## src/rtl/fetch_unit_if.sv

```systemverilog
// ============================================================================
//  Module      : fetch_unit_if
//  Description : Bundles the signals around the instruction fetch stage.
//                These are the instruction memory request/response, the
//                execute-stage redirect, the decode stall, and the IF/ID
//                slot outputs.
//                The master modport is the fetch unit side.
//                The slave modport is the environment side (memory,
//                execute and decode).
//  Macro       : FETCH_MISALIGN_EN adds the fetch_fault signal.
//  Revision    : 1.0 - initial release
// ============================================================================
//  Signals
//    imem_req      fetch -> mem   request, held high until imem_ack
//    imem_addr     fetch -> mem   64-bit request address
//    imem_ack      mem -> fetch   response strobe
//    imem_rdata    mem -> fetch   32-bit instruction word
//    branch_taken  exe -> fetch   redirect pulse
//    branch_target exe -> fetch   64-bit redirect PC
//    stall         dec -> fetch   decode does not consume the slot
//    if_valid      fetch -> dec   slot holds a valid instruction
//    if_instr      fetch -> dec   slot instruction word
//    if_opcode     fetch -> dec   if_instr[31:21]
//    if_pc         fetch -> dec   PC of if_instr
//    fetch_fault   fetch -> sys   misaligned redirect seen (macro only)
// ============================================================================
`default_nettype none

interface fetch_unit_if;
    logic        imem_req;
    logic [63:0] imem_addr;
    logic        imem_ack;
    logic [31:0] imem_rdata;
    logic        branch_taken;
    logic [63:0] branch_target;
    logic        stall;
    logic        if_valid;
    logic [31:0] if_instr;
    logic [10:0] if_opcode;
    logic [63:0] if_pc;
`ifdef FETCH_MISALIGN_EN
    logic        fetch_fault;
`endif

    modport master (
        output imem_req,
        output imem_addr,
        input  imem_ack,
        input  imem_rdata,
        input  branch_taken,
        input  branch_target,
        input  stall,
        output if_valid,
        output if_instr,
        output if_opcode,
        output if_pc
`ifdef FETCH_MISALIGN_EN
        ,
        output fetch_fault
`endif
    );

    modport slave (
        input  imem_req,
        input  imem_addr,
        output imem_ack,
        output imem_rdata,
        output branch_taken,
        output branch_target,
        output stall,
        input  if_valid,
        input  if_instr,
        input  if_opcode,
        input  if_pc
`ifdef FETCH_MISALIGN_EN
        ,
        input  fetch_fault
`endif
    );
endinterface

`default_nettype wire

```

## src/rtl/fetch_unit.sv

```systemverilog
// ============================================================================
//  Module      : fetch_unit
//  Description : Instruction fetch stage.
//                Issues one request at a time to instruction memory and
//                fills a single IF/ID slot, with a one-entry buffer that
//                absorbs a response arriving while decode is stalled.
//                Redirects from execute take priority over every other
//                event.
//  Macro       : FETCH_MISALIGN_EN - a misaligned redirect enters a sticky
//                FAULT state and raises fetch_fault. Without the macro, the
//                low two target bits are forced to zero.
//  Revision    : 1.0 - initial release
// ============================================================================
//  Ports
//    clk     sole clock, rising edge
//    reset   synchronous active-high reset
//    bus     fetch_unit_if.master (memory, redirect, stall, IF/ID slot)
//  Parameters
//    RESET_PC  PC loaded on reset
// ============================================================================
`default_nettype none

module fetch_unit #(
    parameter logic [63:0] RESET_PC = 64'h0
) (
    input  logic              clk,
    input  logic              reset,
    fetch_unit_if.master      bus
);

`ifdef FETCH_MISALIGN_EN
    typedef enum logic [2:0] {
        S_IDLE  = 3'd0,
        S_REQ   = 3'd1,
        S_BUF   = 3'd2,
        S_DRAIN = 3'd3,
        S_FAULT = 3'd4
    } state_t;
`else
    typedef enum logic [1:0] {
        S_IDLE  = 2'd0,
        S_REQ   = 2'd1,
        S_BUF   = 2'd2,
        S_DRAIN = 2'd3
    } state_t;
`endif

    state_t      state_q;
    logic [63:0] pc_q;          // next address to fetch
    logic [63:0] req_addr_q;    // address of the request on the bus
    logic        imem_req_q;
    logic        if_valid_q;
    logic [31:0] if_instr_q;
    logic [63:0] if_pc_q;
    // The buffer is occupied exactly while the FSM sits in S_BUF.
    logic [31:0] buf_instr_q;
    logic [63:0] buf_pc_q;

    logic        w_slot_free;
    logic [63:0] w_pc_plus4;
    logic [63:0] w_target;
    logic        w_redirect;

    assign w_slot_free = !if_valid_q || !bus.stall;
    assign w_pc_plus4  = pc_q + 64'd4;     // wraps modulo 2^64

`ifdef FETCH_MISALIGN_EN
    logic fetch_fault_q;
    logic w_misaligned;

    assign w_target     = bus.branch_target;
    assign w_misaligned = |bus.branch_target[1:0];
    // A faulted unit ignores everything, including redirects.
    assign w_redirect   = bus.branch_taken && (state_q != S_FAULT);
`else
    assign w_target     = bus.branch_target & ~64'h3;
    assign w_redirect   = bus.branch_taken;
`endif

    always_ff @(posedge clk) begin
        if (reset) begin
            state_q     <= S_IDLE;
            pc_q        <= RESET_PC;
            req_addr_q  <= RESET_PC;
            imem_req_q  <= 1'b0;
            if_valid_q  <= 1'b0;
            if_instr_q  <= 32'h0;
            if_pc_q     <= 64'h0;
            buf_instr_q <= 32'h0;
            buf_pc_q    <= 64'h0;
`ifdef FETCH_MISALIGN_EN
            fetch_fault_q <= 1'b0;
`endif
        end else begin
            // The slot is consumed. A load further down overrides this.
            if (if_valid_q && !bus.stall) begin
                if_valid_q <= 1'b0;
            end

            case (state_q)
                S_IDLE: begin
                    state_q    <= S_REQ;
                    req_addr_q <= pc_q;
                    imem_req_q <= 1'b1;
                end
                S_REQ: begin
                    if (bus.imem_ack) begin
                        pc_q <= w_pc_plus4;
                        if (w_slot_free) begin
                            if_valid_q <= 1'b1;
                            if_instr_q <= bus.imem_rdata;
                            if_pc_q    <= req_addr_q;
                            req_addr_q <= w_pc_plus4;   // back-to-back
                        end else begin
                            buf_instr_q <= bus.imem_rdata;
                            buf_pc_q    <= req_addr_q;
                            state_q     <= S_BUF;
                            imem_req_q  <= 1'b0;
                        end
                    end
                end
                S_BUF: begin
                    if (!bus.stall) begin
                        if_valid_q <= 1'b1;
                        if_instr_q <= buf_instr_q;
                        if_pc_q    <= buf_pc_q;
                        state_q    <= S_REQ;
                        req_addr_q <= pc_q;
                        imem_req_q <= 1'b1;
                    end
                end
                S_DRAIN: begin
                    // The stale response is dropped. Restart at the redirected pc.
                    if (bus.imem_ack) begin
                        state_q    <= S_REQ;
                        req_addr_q <= pc_q;
                    end
                end
                default: ;
            endcase

            // A redirect overrides everything above. It flushes the slot
            // and drops the buffer by leaving S_BUF.
            if (w_redirect) begin
                if_valid_q <= 1'b0;
                pc_q       <= w_target;
                imem_req_q <= 1'b1;
                if ((state_q == S_REQ || state_q == S_DRAIN) && !bus.imem_ack) begin
                    // The request is still outstanding. Keep it on the bus
                    // until its ack arrives, then discard the response.
                    state_q    <= S_DRAIN;
                    req_addr_q <= req_addr_q;
                end else begin
                    // Nothing is outstanding now. A same-cycle ack is
                    // discarded. Issue the new address directly.
                    state_q    <= S_REQ;
                    req_addr_q <= w_target;
                end
            end

`ifdef FETCH_MISALIGN_EN
            if (w_redirect && w_misaligned) begin
                state_q       <= S_FAULT;
                imem_req_q    <= 1'b0;
                if_valid_q    <= 1'b0;
                pc_q          <= pc_q;
                req_addr_q    <= req_addr_q;
                fetch_fault_q <= 1'b1;
            end
`endif
        end
    end

    assign bus.imem_req  = imem_req_q;
    assign bus.imem_addr = req_addr_q;
    assign bus.if_valid  = if_valid_q;
    assign bus.if_instr  = if_instr_q;
    assign bus.if_opcode = if_instr_q[31:21];
    assign bus.if_pc     = if_pc_q;
`ifdef FETCH_MISALIGN_EN
    assign bus.fetch_fault = fetch_fault_q;
`endif

endmodule

`default_nettype wire

```

## src/flat_wrapper.sv

```systemverilog
// flat-port wrapper written by rule: the top's interface ports become plain ports
module fetch_unit_flat 
#(
    parameter logic [63:0] RESET_PC = 64'h0
)
  (clk, reset, bus_imem_req, bus_imem_addr, bus_imem_ack, bus_imem_rdata, bus_branch_taken, bus_branch_target, bus_stall, bus_if_valid, bus_if_instr, bus_if_opcode, bus_if_pc);
  fetch_unit_if bus_i ();
  input  logic clk;
  input  logic reset;
  output wire logic [$bits(bus_i.imem_req)-1:0] bus_imem_req;
  output wire logic [$bits(bus_i.imem_addr)-1:0] bus_imem_addr;
  input wire logic [$bits(bus_i.imem_ack)-1:0] bus_imem_ack;
  input wire logic [$bits(bus_i.imem_rdata)-1:0] bus_imem_rdata;
  input wire logic [$bits(bus_i.branch_taken)-1:0] bus_branch_taken;
  input wire logic [$bits(bus_i.branch_target)-1:0] bus_branch_target;
  input wire logic [$bits(bus_i.stall)-1:0] bus_stall;
  output wire logic [$bits(bus_i.if_valid)-1:0] bus_if_valid;
  output wire logic [$bits(bus_i.if_instr)-1:0] bus_if_instr;
  output wire logic [$bits(bus_i.if_opcode)-1:0] bus_if_opcode;
  output wire logic [$bits(bus_i.if_pc)-1:0] bus_if_pc;
  assign bus_imem_req = bus_i.imem_req;
  assign bus_imem_addr = bus_i.imem_addr;
  assign bus_i.imem_ack = bus_imem_ack;
  assign bus_i.imem_rdata = bus_imem_rdata;
  assign bus_i.branch_taken = bus_branch_taken;
  assign bus_i.branch_target = bus_branch_target;
  assign bus_i.stall = bus_stall;
  assign bus_if_valid = bus_i.if_valid;
  assign bus_if_instr = bus_i.if_instr;
  assign bus_if_opcode = bus_i.if_opcode;
  assign bus_if_pc = bus_i.if_pc;
  fetch_unit #(.RESET_PC(RESET_PC)) u_core (.clk(clk), .reset(reset), .bus(bus_i));
endmodule
```

## config.mk

```make
export PLATFORM = asap7
export DESIGN_NAME = fetch_unit_flat
export DESIGN_NICKNAME = d
export VERILOG_FILES = /design/src/rtl/fetch_unit_if.sv /design/src/rtl/fetch_unit.sv /design/src/flat_wrapper.sv
export SDC_FILE = /design/constraint.sdc
export NUM_CORES = 1
export LEC_CHECK = 0
export ABC_CLOCK_PERIOD_IN_PS = 275
export BUFFER_PORTS_ARGS = -buffer_cell BUFx4_ASAP7_75t_R
export CORE_ASPECT_RATIO = 0.6
export CORE_MARGIN = 1.2
export CORE_UTILIZATION = 58
export CORNER = BC
export CTS_CLUSTER_SIZE = 10
export DETAILED_ROUTE_END_ITERATION = 12
export PLACE_DENSITY = 0.94
export REMOVE_ABC_BUFFERS = 1
export SLEW_MARGIN = 20
export SYNTH_ARGS = -nofsm -noshare
export SYNTH_HDL_FRONTEND = slang
export SYNTH_SLANG_ARGS = --single-unit
export TNS_END_PERCENT = 100
```

## constraint.sdc

```tcl
# times in ps, capacitances in fF
create_clock -name clk -period 275 [get_ports clk]
set_input_delay 27.5 -clock clk [delete_from_list [all_inputs] [get_ports clk]]
set_output_delay 27.5 -clock clk [all_outputs]
set_load 2 [all_outputs]
```

==> results.ini, run 1 <==
[status]
outcome = completed

[timing]
worstMarginPinSlew_ps = 163
hold_viol_final = 0
slew_headroom = 0.491
drv_slew = 0
setup_viol = 0
finalWorstSetupSlack_ps = 6.19
fmax_mhz = 3720
rsz0062_at_grt = no
period_share = 0.978
fin_skew_ps = 6.47
setup_tns_ps = 0
fin_crit_ps = 269

[logic_synthesis]
yosysTopAreaCellShare = 0.373
yosysMostFrequentCell = DFFHQNx1
yosys_register_bits = 316
yosysWarnings = 1
synth-xor-area-share = 0.0208
synth-seq-area-share = 0.373
synth_area_leaders = DFFHQNx1 (37%), OA211x2 (12%), NAND2x1 (8.5%), OA21x2 (6.7%), BUFx2 (5.1%)
synth_flop_cell = DFFHQNx1
synth_fa_ha_area_frac = 0
synth.largest_area_cell = DFFHQNx1
synthCells = 1956
syn_area_um2 = 247
ys_types = 40
syn_area_per_cell_um2 = 0.126
synth_compound_area_frac = 0.294
ys_async_sr_fraction = 0
synth_simple_gate_area_frac = 0.220
synthTopCellsByCount = DFFHQNx1 (316), OA211x2 (254), NAND2x1 (241), INVx1 (198), BUFx2 (174)
synth_comb_area_leader = compound AO/OA/AOI/OAI gates

[final_layout]
area_growth_pct = 19.8
fin_cells = 2463
multi_input_area_um2 = 132
finalNetCount = 2419
final_layout_size_suffix_gt1_frac = 0.490
num_antenna_cells = 0
final_cell_area_um2 = 296
regArea_um2 = 92.1
fill_cells = 1901

[critical_path]
cp.arrival_ps = 330
crit_fanout = 8
startpoint = u_core.pc_q[15]$_SDFFE_PP0P_
endpoint_kind = register
critPathKind = register to register
cpLargestDelayFamily = simple AND/OR/NAND/NOR gates
reg2reg_from = u_core.pc_q[15]$_SDFFE_PP0P_
worstSetupStartpointType = register
cpMostUsedCell = OR4x1
r2r_end = u_core.pc_q[47]$_SDFFE_PP0P_
path_cells = OR4x1 > OR4x1 > OR4x1 > OR3x1 > OA211x2 > AO21x2
cp.buffers_inverters = 0
slowest_delay_ps = 54
cp_slowest_cell = DFFHQNx1
cp_num_cells = 6
worst-r2r-cell-count = 6
r2r_setup_slack_ps = 6
crit_end = u_core.pc_q[47]$_SDFFE_PP0P_
required_ps = 336

[die]
rows = 58
num_io_pins = 274
die_area_um2 = 534
die_x_um = 29.0
start_util = 0.593
coreArea_um2 = 416
dieHeight_um = 18.4

[clock_network]
htreeDepth = 2
cts_setup_buffers = 0
cts_tree = done
cts_hold_buf = 146
cts.sinks = 316
numCtsBuffers = 37
post_cts_resized = 0
clk_path_buf_depth = 3
clock_latency_ps = 68
clockRootBuffer = BUFx8
clk_pin_slew_ps = 8

[grt]
grt_max_degree = 85
grt_pass1_wl_um = 9600
grt_overflow_total = 0
gr-usage-all-layers = 0.135
grt_pass1_vias = 18500

[routing]
firstDrtPassIters = 4
via_count = 20500
wirelength_um = 6240
drtIter0Drc = 706
wl_m4_um = 967
wl_per_cell_um = 2.53
viasPerCell = 8.34
routed-wl-m3_um = 2830
drcViolationCount = 0
ant_nets = 0
wl_m2_um = 2120

[placed_design]
gp_congestion = 0.637
place_ws_ps = 11.2
dp.cells = 2278
placed_area_um2 = 274
portBuffers = 267
dpl.hpwl_um = 4340

[power_and_ir_drop]
power.total_uw = 4560
leakagePower_uw = 0.201
powerDensity_nw_per_um2 = 15400
peakVddDrop_mv = 8.41

[flow_run]
drv_cap = 0

[worst_hold_path]
hp-class = input port to register

[cell type report]
cell class              instances  share of cell area
clock buffers                  37              0.0376
inverters                     198              0.0294
repair buffers                507               0.160
tie cells                       4            0.000591
multi-input cells            1254               0.447
well taps                     146              0.0144
clock inverters                 1            0.000246
flip-flops and latches        316               0.311
[metal layers]
| layer | share of wire | up-vias | GRT usage |
|---|---|---|---|
| M7 | 0 | - | 0 |
| M2 | 0.34 | 10700 | 0.320 |
| M1 | - | 7492 | - |
| M5 | 0.050 | 4 | 0.0401 |
| M4 | 0.16 | 351 | 0.0483 |
| M6 | 0.00048 | 0 | 0 |
| M3 | 0.45 | 1982 | 0.256 |
[flip-flops by register name (all words and copies together), names as in the netlist]
name and cells:
u_core.bus.if_valid 1, u_core.bus.imem_req 1, u_core.bus.imem_addr 62, u_core.buf_instr_q 32, u_core.bus.if_instr 32, u_core.pc_q 62, u_core.state_q 2, u_core.buf_pc_q 62
u_core.bus.if_pc 62
[worst min-delay path: stages]
cell,delay [ps]
BUFx2,11
BUFx4,17
NAND2x1,9
AOI221x1,13
[placed cells by master, fill, tap and decap left out, types with 9 or more instances in the layout]
cell type and instances:
OR4x1 63, OA211x2 254, AND2x2 106, XNOR2x2 23, AND3x1 14, OR2x2 23, BUFx2 147, AOI211x1 27
BUFx3 78, OAI22x1 10, AO21x1 78, DFFHQNx1 316, OR3x1 70, BUFx16f 32, BUFx6f 14, BUFx4 267
AOI21x1 21, NOR3x1 9, OR5x1 11, INVx1 197, AOI221x1 11, AO221x1 26, OAI21x1 19, NAND2x1 240
NOR2x1 44, OA21x2 161
[logic make-up after synthesis]
kind of cell	Yosys count
AO/OA/AOI/OAI	627
AND/OR/NAND/NOR	595
buffers and inverters	385
flip-flops	316
XOR/XNOR	32
other	1
[report_power, final]
part           switching (uW)  internal [uW]  total (uW)
clock network             706           1140        1840
logic                     384            423         807
registers                56.2           1850        1910
total                    1150           3410        4560
[worst min path at each step]
| stage | startpoint | end | slack (ps) | depth (start not counted) |
|---|---|---|---|---|
| after floorplan | reset | u_core.bus.imem_addr[36]$_SDFFE_PP0P_ | 22 | 1 |
| after global placement | u_core.bus.imem_addr[23]$_SDFFE_PP0P_ | u_core.bus.imem_addr[23]$_SDFFE_PP0P_ | 40 | 1 |
| after detailed placement | u_core.bus.imem_addr[12]$_SDFFE_PP0P_ | u_core.bus.imem_addr[12]$_SDFFE_PP0P_ | 40 | 1 |
| after CTS | bus_branch_target[26] | u_core.pc_q[26]$_SDFFE_PP0P_ | 0.3 | 3 |
| after global routing | bus_branch_target[59] | u_core.pc_q[59]$_SDFFE_PP0P_ | 1 | 4 |
| final | bus_branch_target[59] | u_core.pc_q[59]$_SDFFE_PP0P_ | 2 | 4 |
[through the flow]
step	hold WS, ps	util
floorplan	22.2	-
global placement	40.5	0.658
detailed placement	40.0	0.658
CTS	0.319	0.711
global route	1.05	0.711
finish	2.04	0.711
No activity file was read; power rests on OpenSTA's default activity.
==> inputs of run 2 (changes only) <==
- ABC_CLOCK_PERIOD_IN_PS: 275 -> 341
- CORE_UTILIZATION: 58 -> 59
- PLACE_DENSITY: 0.94 -> 0.95
- clock period: 275 -> 341 ps (I/O delays scaled with it)
==> run 2 against run 1 <==
  * Flip-flop and latch count unchanged
  * Sequential share of layout area rose by 1.0 points
  * Global-route usage decreased by 0.36 points
  * Die area down 1.5%
  * Highest routed layer unchanged
  * Clock-buffer cell count stayed put
  * Total power fell by 20%
  * Largest power group unchanged
==> results.ini, run 2 (same netlist as run 1, synthesis figures left out) <==
[timing]
setup_viol = 0  ; unchanged
fin_crit_ps = 302  ; +33.0 ps
fin_skew_ps = 6.22  ; -0.252 ps
worstMarginPinSlew_ps = 230  ; +66.9 ps
slew_headroom = 0.282  ; -0.209
fmax_mhz = 3310  ; -11%
fin_hold_ws_ps = 2.29  ; +0.253 ps
rsz0062_at_grt = no
hold_viol_final = 0  ; unchanged
drv_slew = 0  ; unchanged
period_share = 0.885  ; -0.0925

[final_layout]
regArea_um2 = 92.1  ; unchanged
final_layout_size_suffix_gt1_frac = 0.463  ; -0.0269
final_cell_area_um2 = 286  ; -3.2%
fill_cells = 1909  ; +0.42%
multi_input_area_um2 = 132  ; unchanged
num_antenna_cells = 0  ; unchanged
layout_common_cells = DFFHQNx1 (316), BUFx4 (267), OA211x2 (254), NAND2x1 (240), INVx1 (197)
fin_cells = 2347  ; -4.7%
area_growth_pct = 15.9
final_common_cell = DFFHQNx1
finalNetCount = 2303  ; -4.8%

[die]
start_util = 0.598  ; +0.00487
dieHeight_um = 18.2  ; -0.74%
coreArea_um2 = 413  ; -0.81%
die_area_um2 = 526  ; -1.5%
rows = 58  ; unchanged
die_x_um = 28.8  ; -0.78%
num_io_pins = 274  ; unchanged

[placed_design]
placed_area_um2 = 269  ; -1.9%
dpl.hpwl_um = 4150  ; -4.3%
dp.cells = 2224  ; -2.4%
portBuffers = 267  ; unchanged
gp_congestion = 0.612  ; -3.8%

[status]
outcome = completed

[critical_path]
path_cells = INVx1 > AND2x4 > BUFx6f > OA211x2 > AO21x1 > AND2x2
critPathKind = register to register
worst-r2r-cell-count = 6  ; unchanged
crit_end = u_core.bus.if_instr[20]$_SDFFE_PP0P_
reg2reg_from = u_core.state_q[1]$_SDFFE_PP0P_
endpoint_kind = register
cp_slowest_cell = DFFHQNx1
worstSetupStartpointType = register
crit_fanout = 63  ; +55
cp.arrival_ps = 360  ; +31 ps
required_ps = 400  ; +64 ps
r2r_setup_slack_ps = 39  ; +33 ps
r2r_end = u_core.bus.if_instr[20]$_SDFFE_PP0P_
startpoint = u_core.state_q[1]$_SDFFE_PP0P_
slowest_delay_ps = 59  ; +5 ps

[routing]
ant_nets = 0  ; unchanged
drtIter0Drc = 524  ; -26%
wirelength_um = 5980  ; -4.2%
wl_per_cell_um = 2.55  ; +0.55%
viasPerCell = 8.33  ; -0.12%
routed-wl-m3_um = 2740  ; -3.1%
top_layer_used = M6
wl_m4_um = 851  ; -12%
wl_m2_um = 2130  ; +0.24%
drcViolationCount = 0  ; unchanged
via_count = 19500  ; -4.8%
firstDrtPassIters = 5  ; +1

[power_and_ir_drop]
leakagePower_uw = 0.192  ; -4.7%
peakVddDrop_mv = 7.25  ; -14%
powerDensity_nw_per_um2 = 12700  ; -17%

[grt]
gr-usage-all-layers = 0.132  ; -0.00363
grt_max_degree = 92  ; +8.2%
grt_overflow_total = 0  ; unchanged
grt_pass1_vias = 17600  ; -4.7%
grt_pass1_wl_um = 9250  ; -3.7%

[clock_network]
clockRootBuffer = BUFx8
cts.sinks = 316  ; unchanged
cts_tree = done
numCtsBuffers = 37  ; unchanged
clock_latency_ps = 67  ; about the same
cts_setup_buffers = 0  ; unchanged
clk_path_buf_depth = 3  ; unchanged
clk_pin_slew_ps = 10  ; +2 ps
post_cts_resized = 0  ; unchanged
htreeDepth = 2  ; unchanged
cts_hold_buf = 81  ; -45%

[flow_run]
drv_cap = 0  ; unchanged

[worst_hold_path]
hp-class = input port to register

## run 2: cell count changes in the layout (fill, tap and decap cells not counted)
cell    delta
BUFx2     -62
BUFx24     -1
BUFx3     -53
## run 2: worst min-delay path by stage
stage | from | endpoint | slack [ps] | cells past startpoint
2_1_floorplan | reset | u_core.bus.imem_addr[36]$_SDFFE_PP0P_ | 29 | 1
3_3_place_gp | u_core.bus.imem_addr[9]$_SDFFE_PP0P_ | u_core.bus.imem_addr[9]$_SDFFE_PP0P_ | 41 | 1
3_5_place_dp | u_core.bus.imem_addr[3]$_SDFFE_PP0P_ | u_core.bus.imem_addr[3]$_SDFFE_PP0P_ | 40 | 1
4_1_cts | bus_branch_target[31] | u_core.pc_q[31]$_SDFFE_PP0P_ | 0.04 | 4
5_1_grt | bus_branch_target[29] | u_core.pc_q[29]$_SDFFE_PP0P_ | 0.2 | 4
6_report | bus_branch_target[29] | u_core.pc_q[29]$_SDFFE_PP0P_ | 2 | 4
## run 2: area by class of cell
| class | count | area share |
|---|---|---|
| multi-input cells | 1254 | 0.462 |
| clock inverters | 1 | 0.000255 |
| tie cells | 4 | 0.000611 |
| inverters | 198 | 0.0304 |
| flip-flops and latches | 316 | 0.322 |
| clock buffers | 37 | 0.0389 |
| well taps | 146 | 0.0149 |
| repair buffers | 391 | 0.132 |
## run 2: worst max-delay path: cells and delay by family, from the launching register on
kind                   cells  cell delay (ps)
DFF                        1               59
AOI/OAI and AO/OA          2               73
and+or+nand+nor            2               46
buffers and inverters      2               51
## run 2: per-layer routing
metal  track usage  vias to the layer above
M7               0                        -
M6               0                        0
M5          0.0357                        2
M4          0.0465                      261
M3           0.247                     1664
M2           0.317                    10400
M1               -                     7261
## run 2: power breakdown
| group | internal, uW | switching, uW |
|---|---|---|
| Combinational | 318 | 287 |
| Sequential | 1490 | 56.1 |
| Clock | 916 | 568 |
## run 2: per-stage QoR
stage          utilization  TNS (ps)  total power [uW]  setup WS, ps
2_1_floorplan            -    -64885              1980          -361
3_3_place_gp         0.652         0              2150          56.9
3_5_place_dp         0.652         0              2160          53.3
4_1_cts              0.693         0              3630          52.3
5_1_grt              0.694         0              3710          40.7
6_report             0.694         0              3640          39.2
==> inputs of run 3 (changes only) <==
- PLACE_DENSITY: 0.95 -> unset
- PLACE_DENSITY_LB_ADDON: unset -> 0.12
==> run 3 against run 2 <==
  * Sequential power hardly changed
  * Via count down 0.32%
  * Combinational power hardly changed
  * Non-clock buffer count up 1
  * Total power about the same
  * Setup slack got worse by 3.5 ps
  * Final area hardly changed
  * Fmax fell by 1.1%
  * Flip-flop and latch count did not move
  * Highest routed layer unchanged
  * Critical endpoint is now u_core.bus.imem_addr[57]$_SDFFE_PP0P_
  * Routed wire length shrank 0.87%
  * Largest power group unchanged
  * First-iteration DRC count shrank 12%
==> results.ini, run 3 (same netlist as run 1, synthesis figures left out) <==
[status]
outcome = completed

[timing]
slew_headroom = 0.469  ; +0.187
fin_skew_ps = 6.76  ; +0.544 ps
fin_crit_ps = 305  ; +3.47 ps
rsz0062_at_grt = no
setup_tns_ps = 0  ; unchanged
hold_viol_final = 0  ; unchanged
setup_viol = 0  ; unchanged
worstMarginPinSlew_ps = 170  ; -59.8 ps
period_share = 0.895  ; +0.0102
drv_slew = 0  ; unchanged
fmax_mhz = 3280  ; -1.1%

[clock_network]
clock_latency_ps = 69  ; +2 ps
post_cts_resized = 0  ; unchanged
cts_setup_buffers = 0  ; unchanged
clk_pin_slew_ps = 10  ; about the same
clockRootBuffer = BUFx8
cts_tree = done
clk_path_buf_depth = 3  ; unchanged
htreeDepth = 2  ; unchanged
numCtsBuffers = 37  ; unchanged
cts.sinks = 316  ; unchanged

[critical_path]
required_ps = 402  ; +2 ps
crit_fanout = 10  ; -84%
worst-r2r-cell-count = 7  ; +1
cp.arrival_ps = 366  ; +6 ps
critPathKind = register to register
cp_slowest_cell = OR5x1
cp.buffers_inverters = 1  ; -1
r2r_end = u_core.bus.imem_addr[57]$_SDFFE_PP0P_
cpMostUsedCell = OR3x1
cpLargestDelayFamily = simple AND/OR/NAND/NOR gates
startpoint = u_core.pc_q[3]$_SDFFE_PP0P_
r2r_setup_slack_ps = 36  ; -3 ps
worstSetupStartpointType = register
endpoint_kind = register
cp_num_cells = 7  ; +1
reg2reg_from = u_core.pc_q[3]$_SDFFE_PP0P_
path_cells = OR5x1 > OR3x1 > BUFx3 > OR2x2 > OR3x1 > OA211x2 > OA21x2
crit_end = u_core.bus.imem_addr[57]$_SDFFE_PP0P_
slowest_delay_ps = 55  ; -4 ps

[routing]
firstDrtPassIters = 4  ; -1
viasPerCell = 8.30  ; -0.36%
drtIter0Drc = 461  ; -12%
wl_m4_um = 801  ; -5.9%
wl_per_cell_um = 2.52  ; -0.91%
ant_nets = 0  ; unchanged
routed-wl-m3_um = 2580  ; -5.8%
wl_m2_um = 2300  ; +8.2%
wirelength_um = 5920  ; -0.87%
drcViolationCount = 0  ; unchanged
via_count = 19500  ; -0.32%

[final_layout]
finalNetCount = 2304  ; +0.043%
num_antenna_cells = 0  ; unchanged
layout_common_cells = DFFHQNx1 (316), BUFx4 (267), OA211x2 (254), NAND2x1 (240), INVx1 (197)
final_layout_size_suffix_gt1_frac = 0.463  ; about the same
final_cell_area_um2 = 286  ; about the same
area_growth_pct = 16.0  ; about the same
final_common_cell = DFFHQNx1

[power_and_ir_drop]
peakVddDrop_mv = 6.34  ; -13%
leakagePower_uw = 0.192  ; about the same
powerDensity_nw_per_um2 = 12700  ; about the same

[die]
die_area_um2 = 526  ; unchanged
dieHeight_um = 18.2  ; unchanged
num_io_pins = 274  ; unchanged
coreArea_um2 = 413  ; unchanged
die_x_um = 28.8  ; unchanged
rows = 58  ; unchanged
start_util = 0.598  ; unchanged

[flow_run]
drv_cap = 0  ; unchanged

[grt]
grt_pass1_vias = 17500  ; -0.86%
gr-usage-all-layers = 0.130  ; -0.00144
grt_overflow_total = 0  ; unchanged
grt_pass1_wl_um = 9120  ; -1.5%
grt_max_degree = 73  ; -21%

[placed_design]
portBuffers = 267  ; unchanged
dpl.hpwl_um = 4070  ; -2.0%
placed_area_um2 = 269  ; about the same
gp_congestion = 0.625  ; +2.0%

[worst_hold_path]
hold_start = bus_branch_target[15]
hp-class = input port to register

run 3: cell type report:
class                   count  area (um^2)
multi-input cells        1254          132
fillers                  2118          126
flip-flops and latches    316         92.1
repair buffers            392         37.9
clock buffers              37         11.1
inverters                 198         8.69
well taps                 146         4.26
tie cells                   4        0.175
clock inverters             1       0.0729
run 3: how the worst min path moves through the flow:
stage,end,cells after the start,slack (ps)
after CTS,u_core.pc_q[32]$_SDFFE_PP0P_,4,0.2
after global routing,u_core.pc_q[27]$_SDFFE_PP0P_,4,0.5
after detailed placement,u_core.bus.imem_addr[6]$_SDFFE_PP0P_,1,40
after floorplan,u_core.bus.imem_addr[36]$_SDFFE_PP0P_,1,29
after global placement,u_core.bus.imem_addr[2]$_SDFFE_PP0P_,1,40
final,u_core.pc_q[15]$_SDFFE_PP0P_,4,2
run 3: metrics by stage:
step | std cells | setup slack, ps | total power [uW] | utilization | hold WS [ps]
floorplan | 1772 | -361 | 1980 | - | 28.8
global placement | 2224 | 46.4 | 2150 | 0.652 | 40.5
detailed placement | 2224 | 44.5 | 2160 | 0.652 | 40.1
CTS | 2347 | 46.3 | 3640 | 0.694 | 0.228
global route | 2348 | 35.8 | 3720 | 0.694 | 0.521
finish | 2348 | 35.7 | 3640 | 0.694 | 1.61
run 3: power breakdown:
group	total (uW)	internal (uW)	switching, uW
logic	603	316	287
registers	1550	1490	55.0
clock network	1490	917	571
run 3: repair_timing:
| item | in CTS | in global routing |
|---|---|---|
| hold endpoints to repair | 87 | 1 |
| endpoints found under the setup margin | 0 | 0 |
| hold buffers | 85 | 1 |
run 3: worst min-delay path: stages:
cell     delay, ps
BUFx4           17
NAND2x1          8
OA21x2          13
NOR2x1           6
run 3: layer usage:
metal  share of wire  global-route usage  vias to the layer above
M7                 0                   0                        -
M6           0.00051                   0                        0
M5             0.040              0.0327                        2
M4              0.14              0.0460                      277
M3              0.44               0.232                     1524
M2              0.39               0.331                    10400
M1                 -                   -                     7263
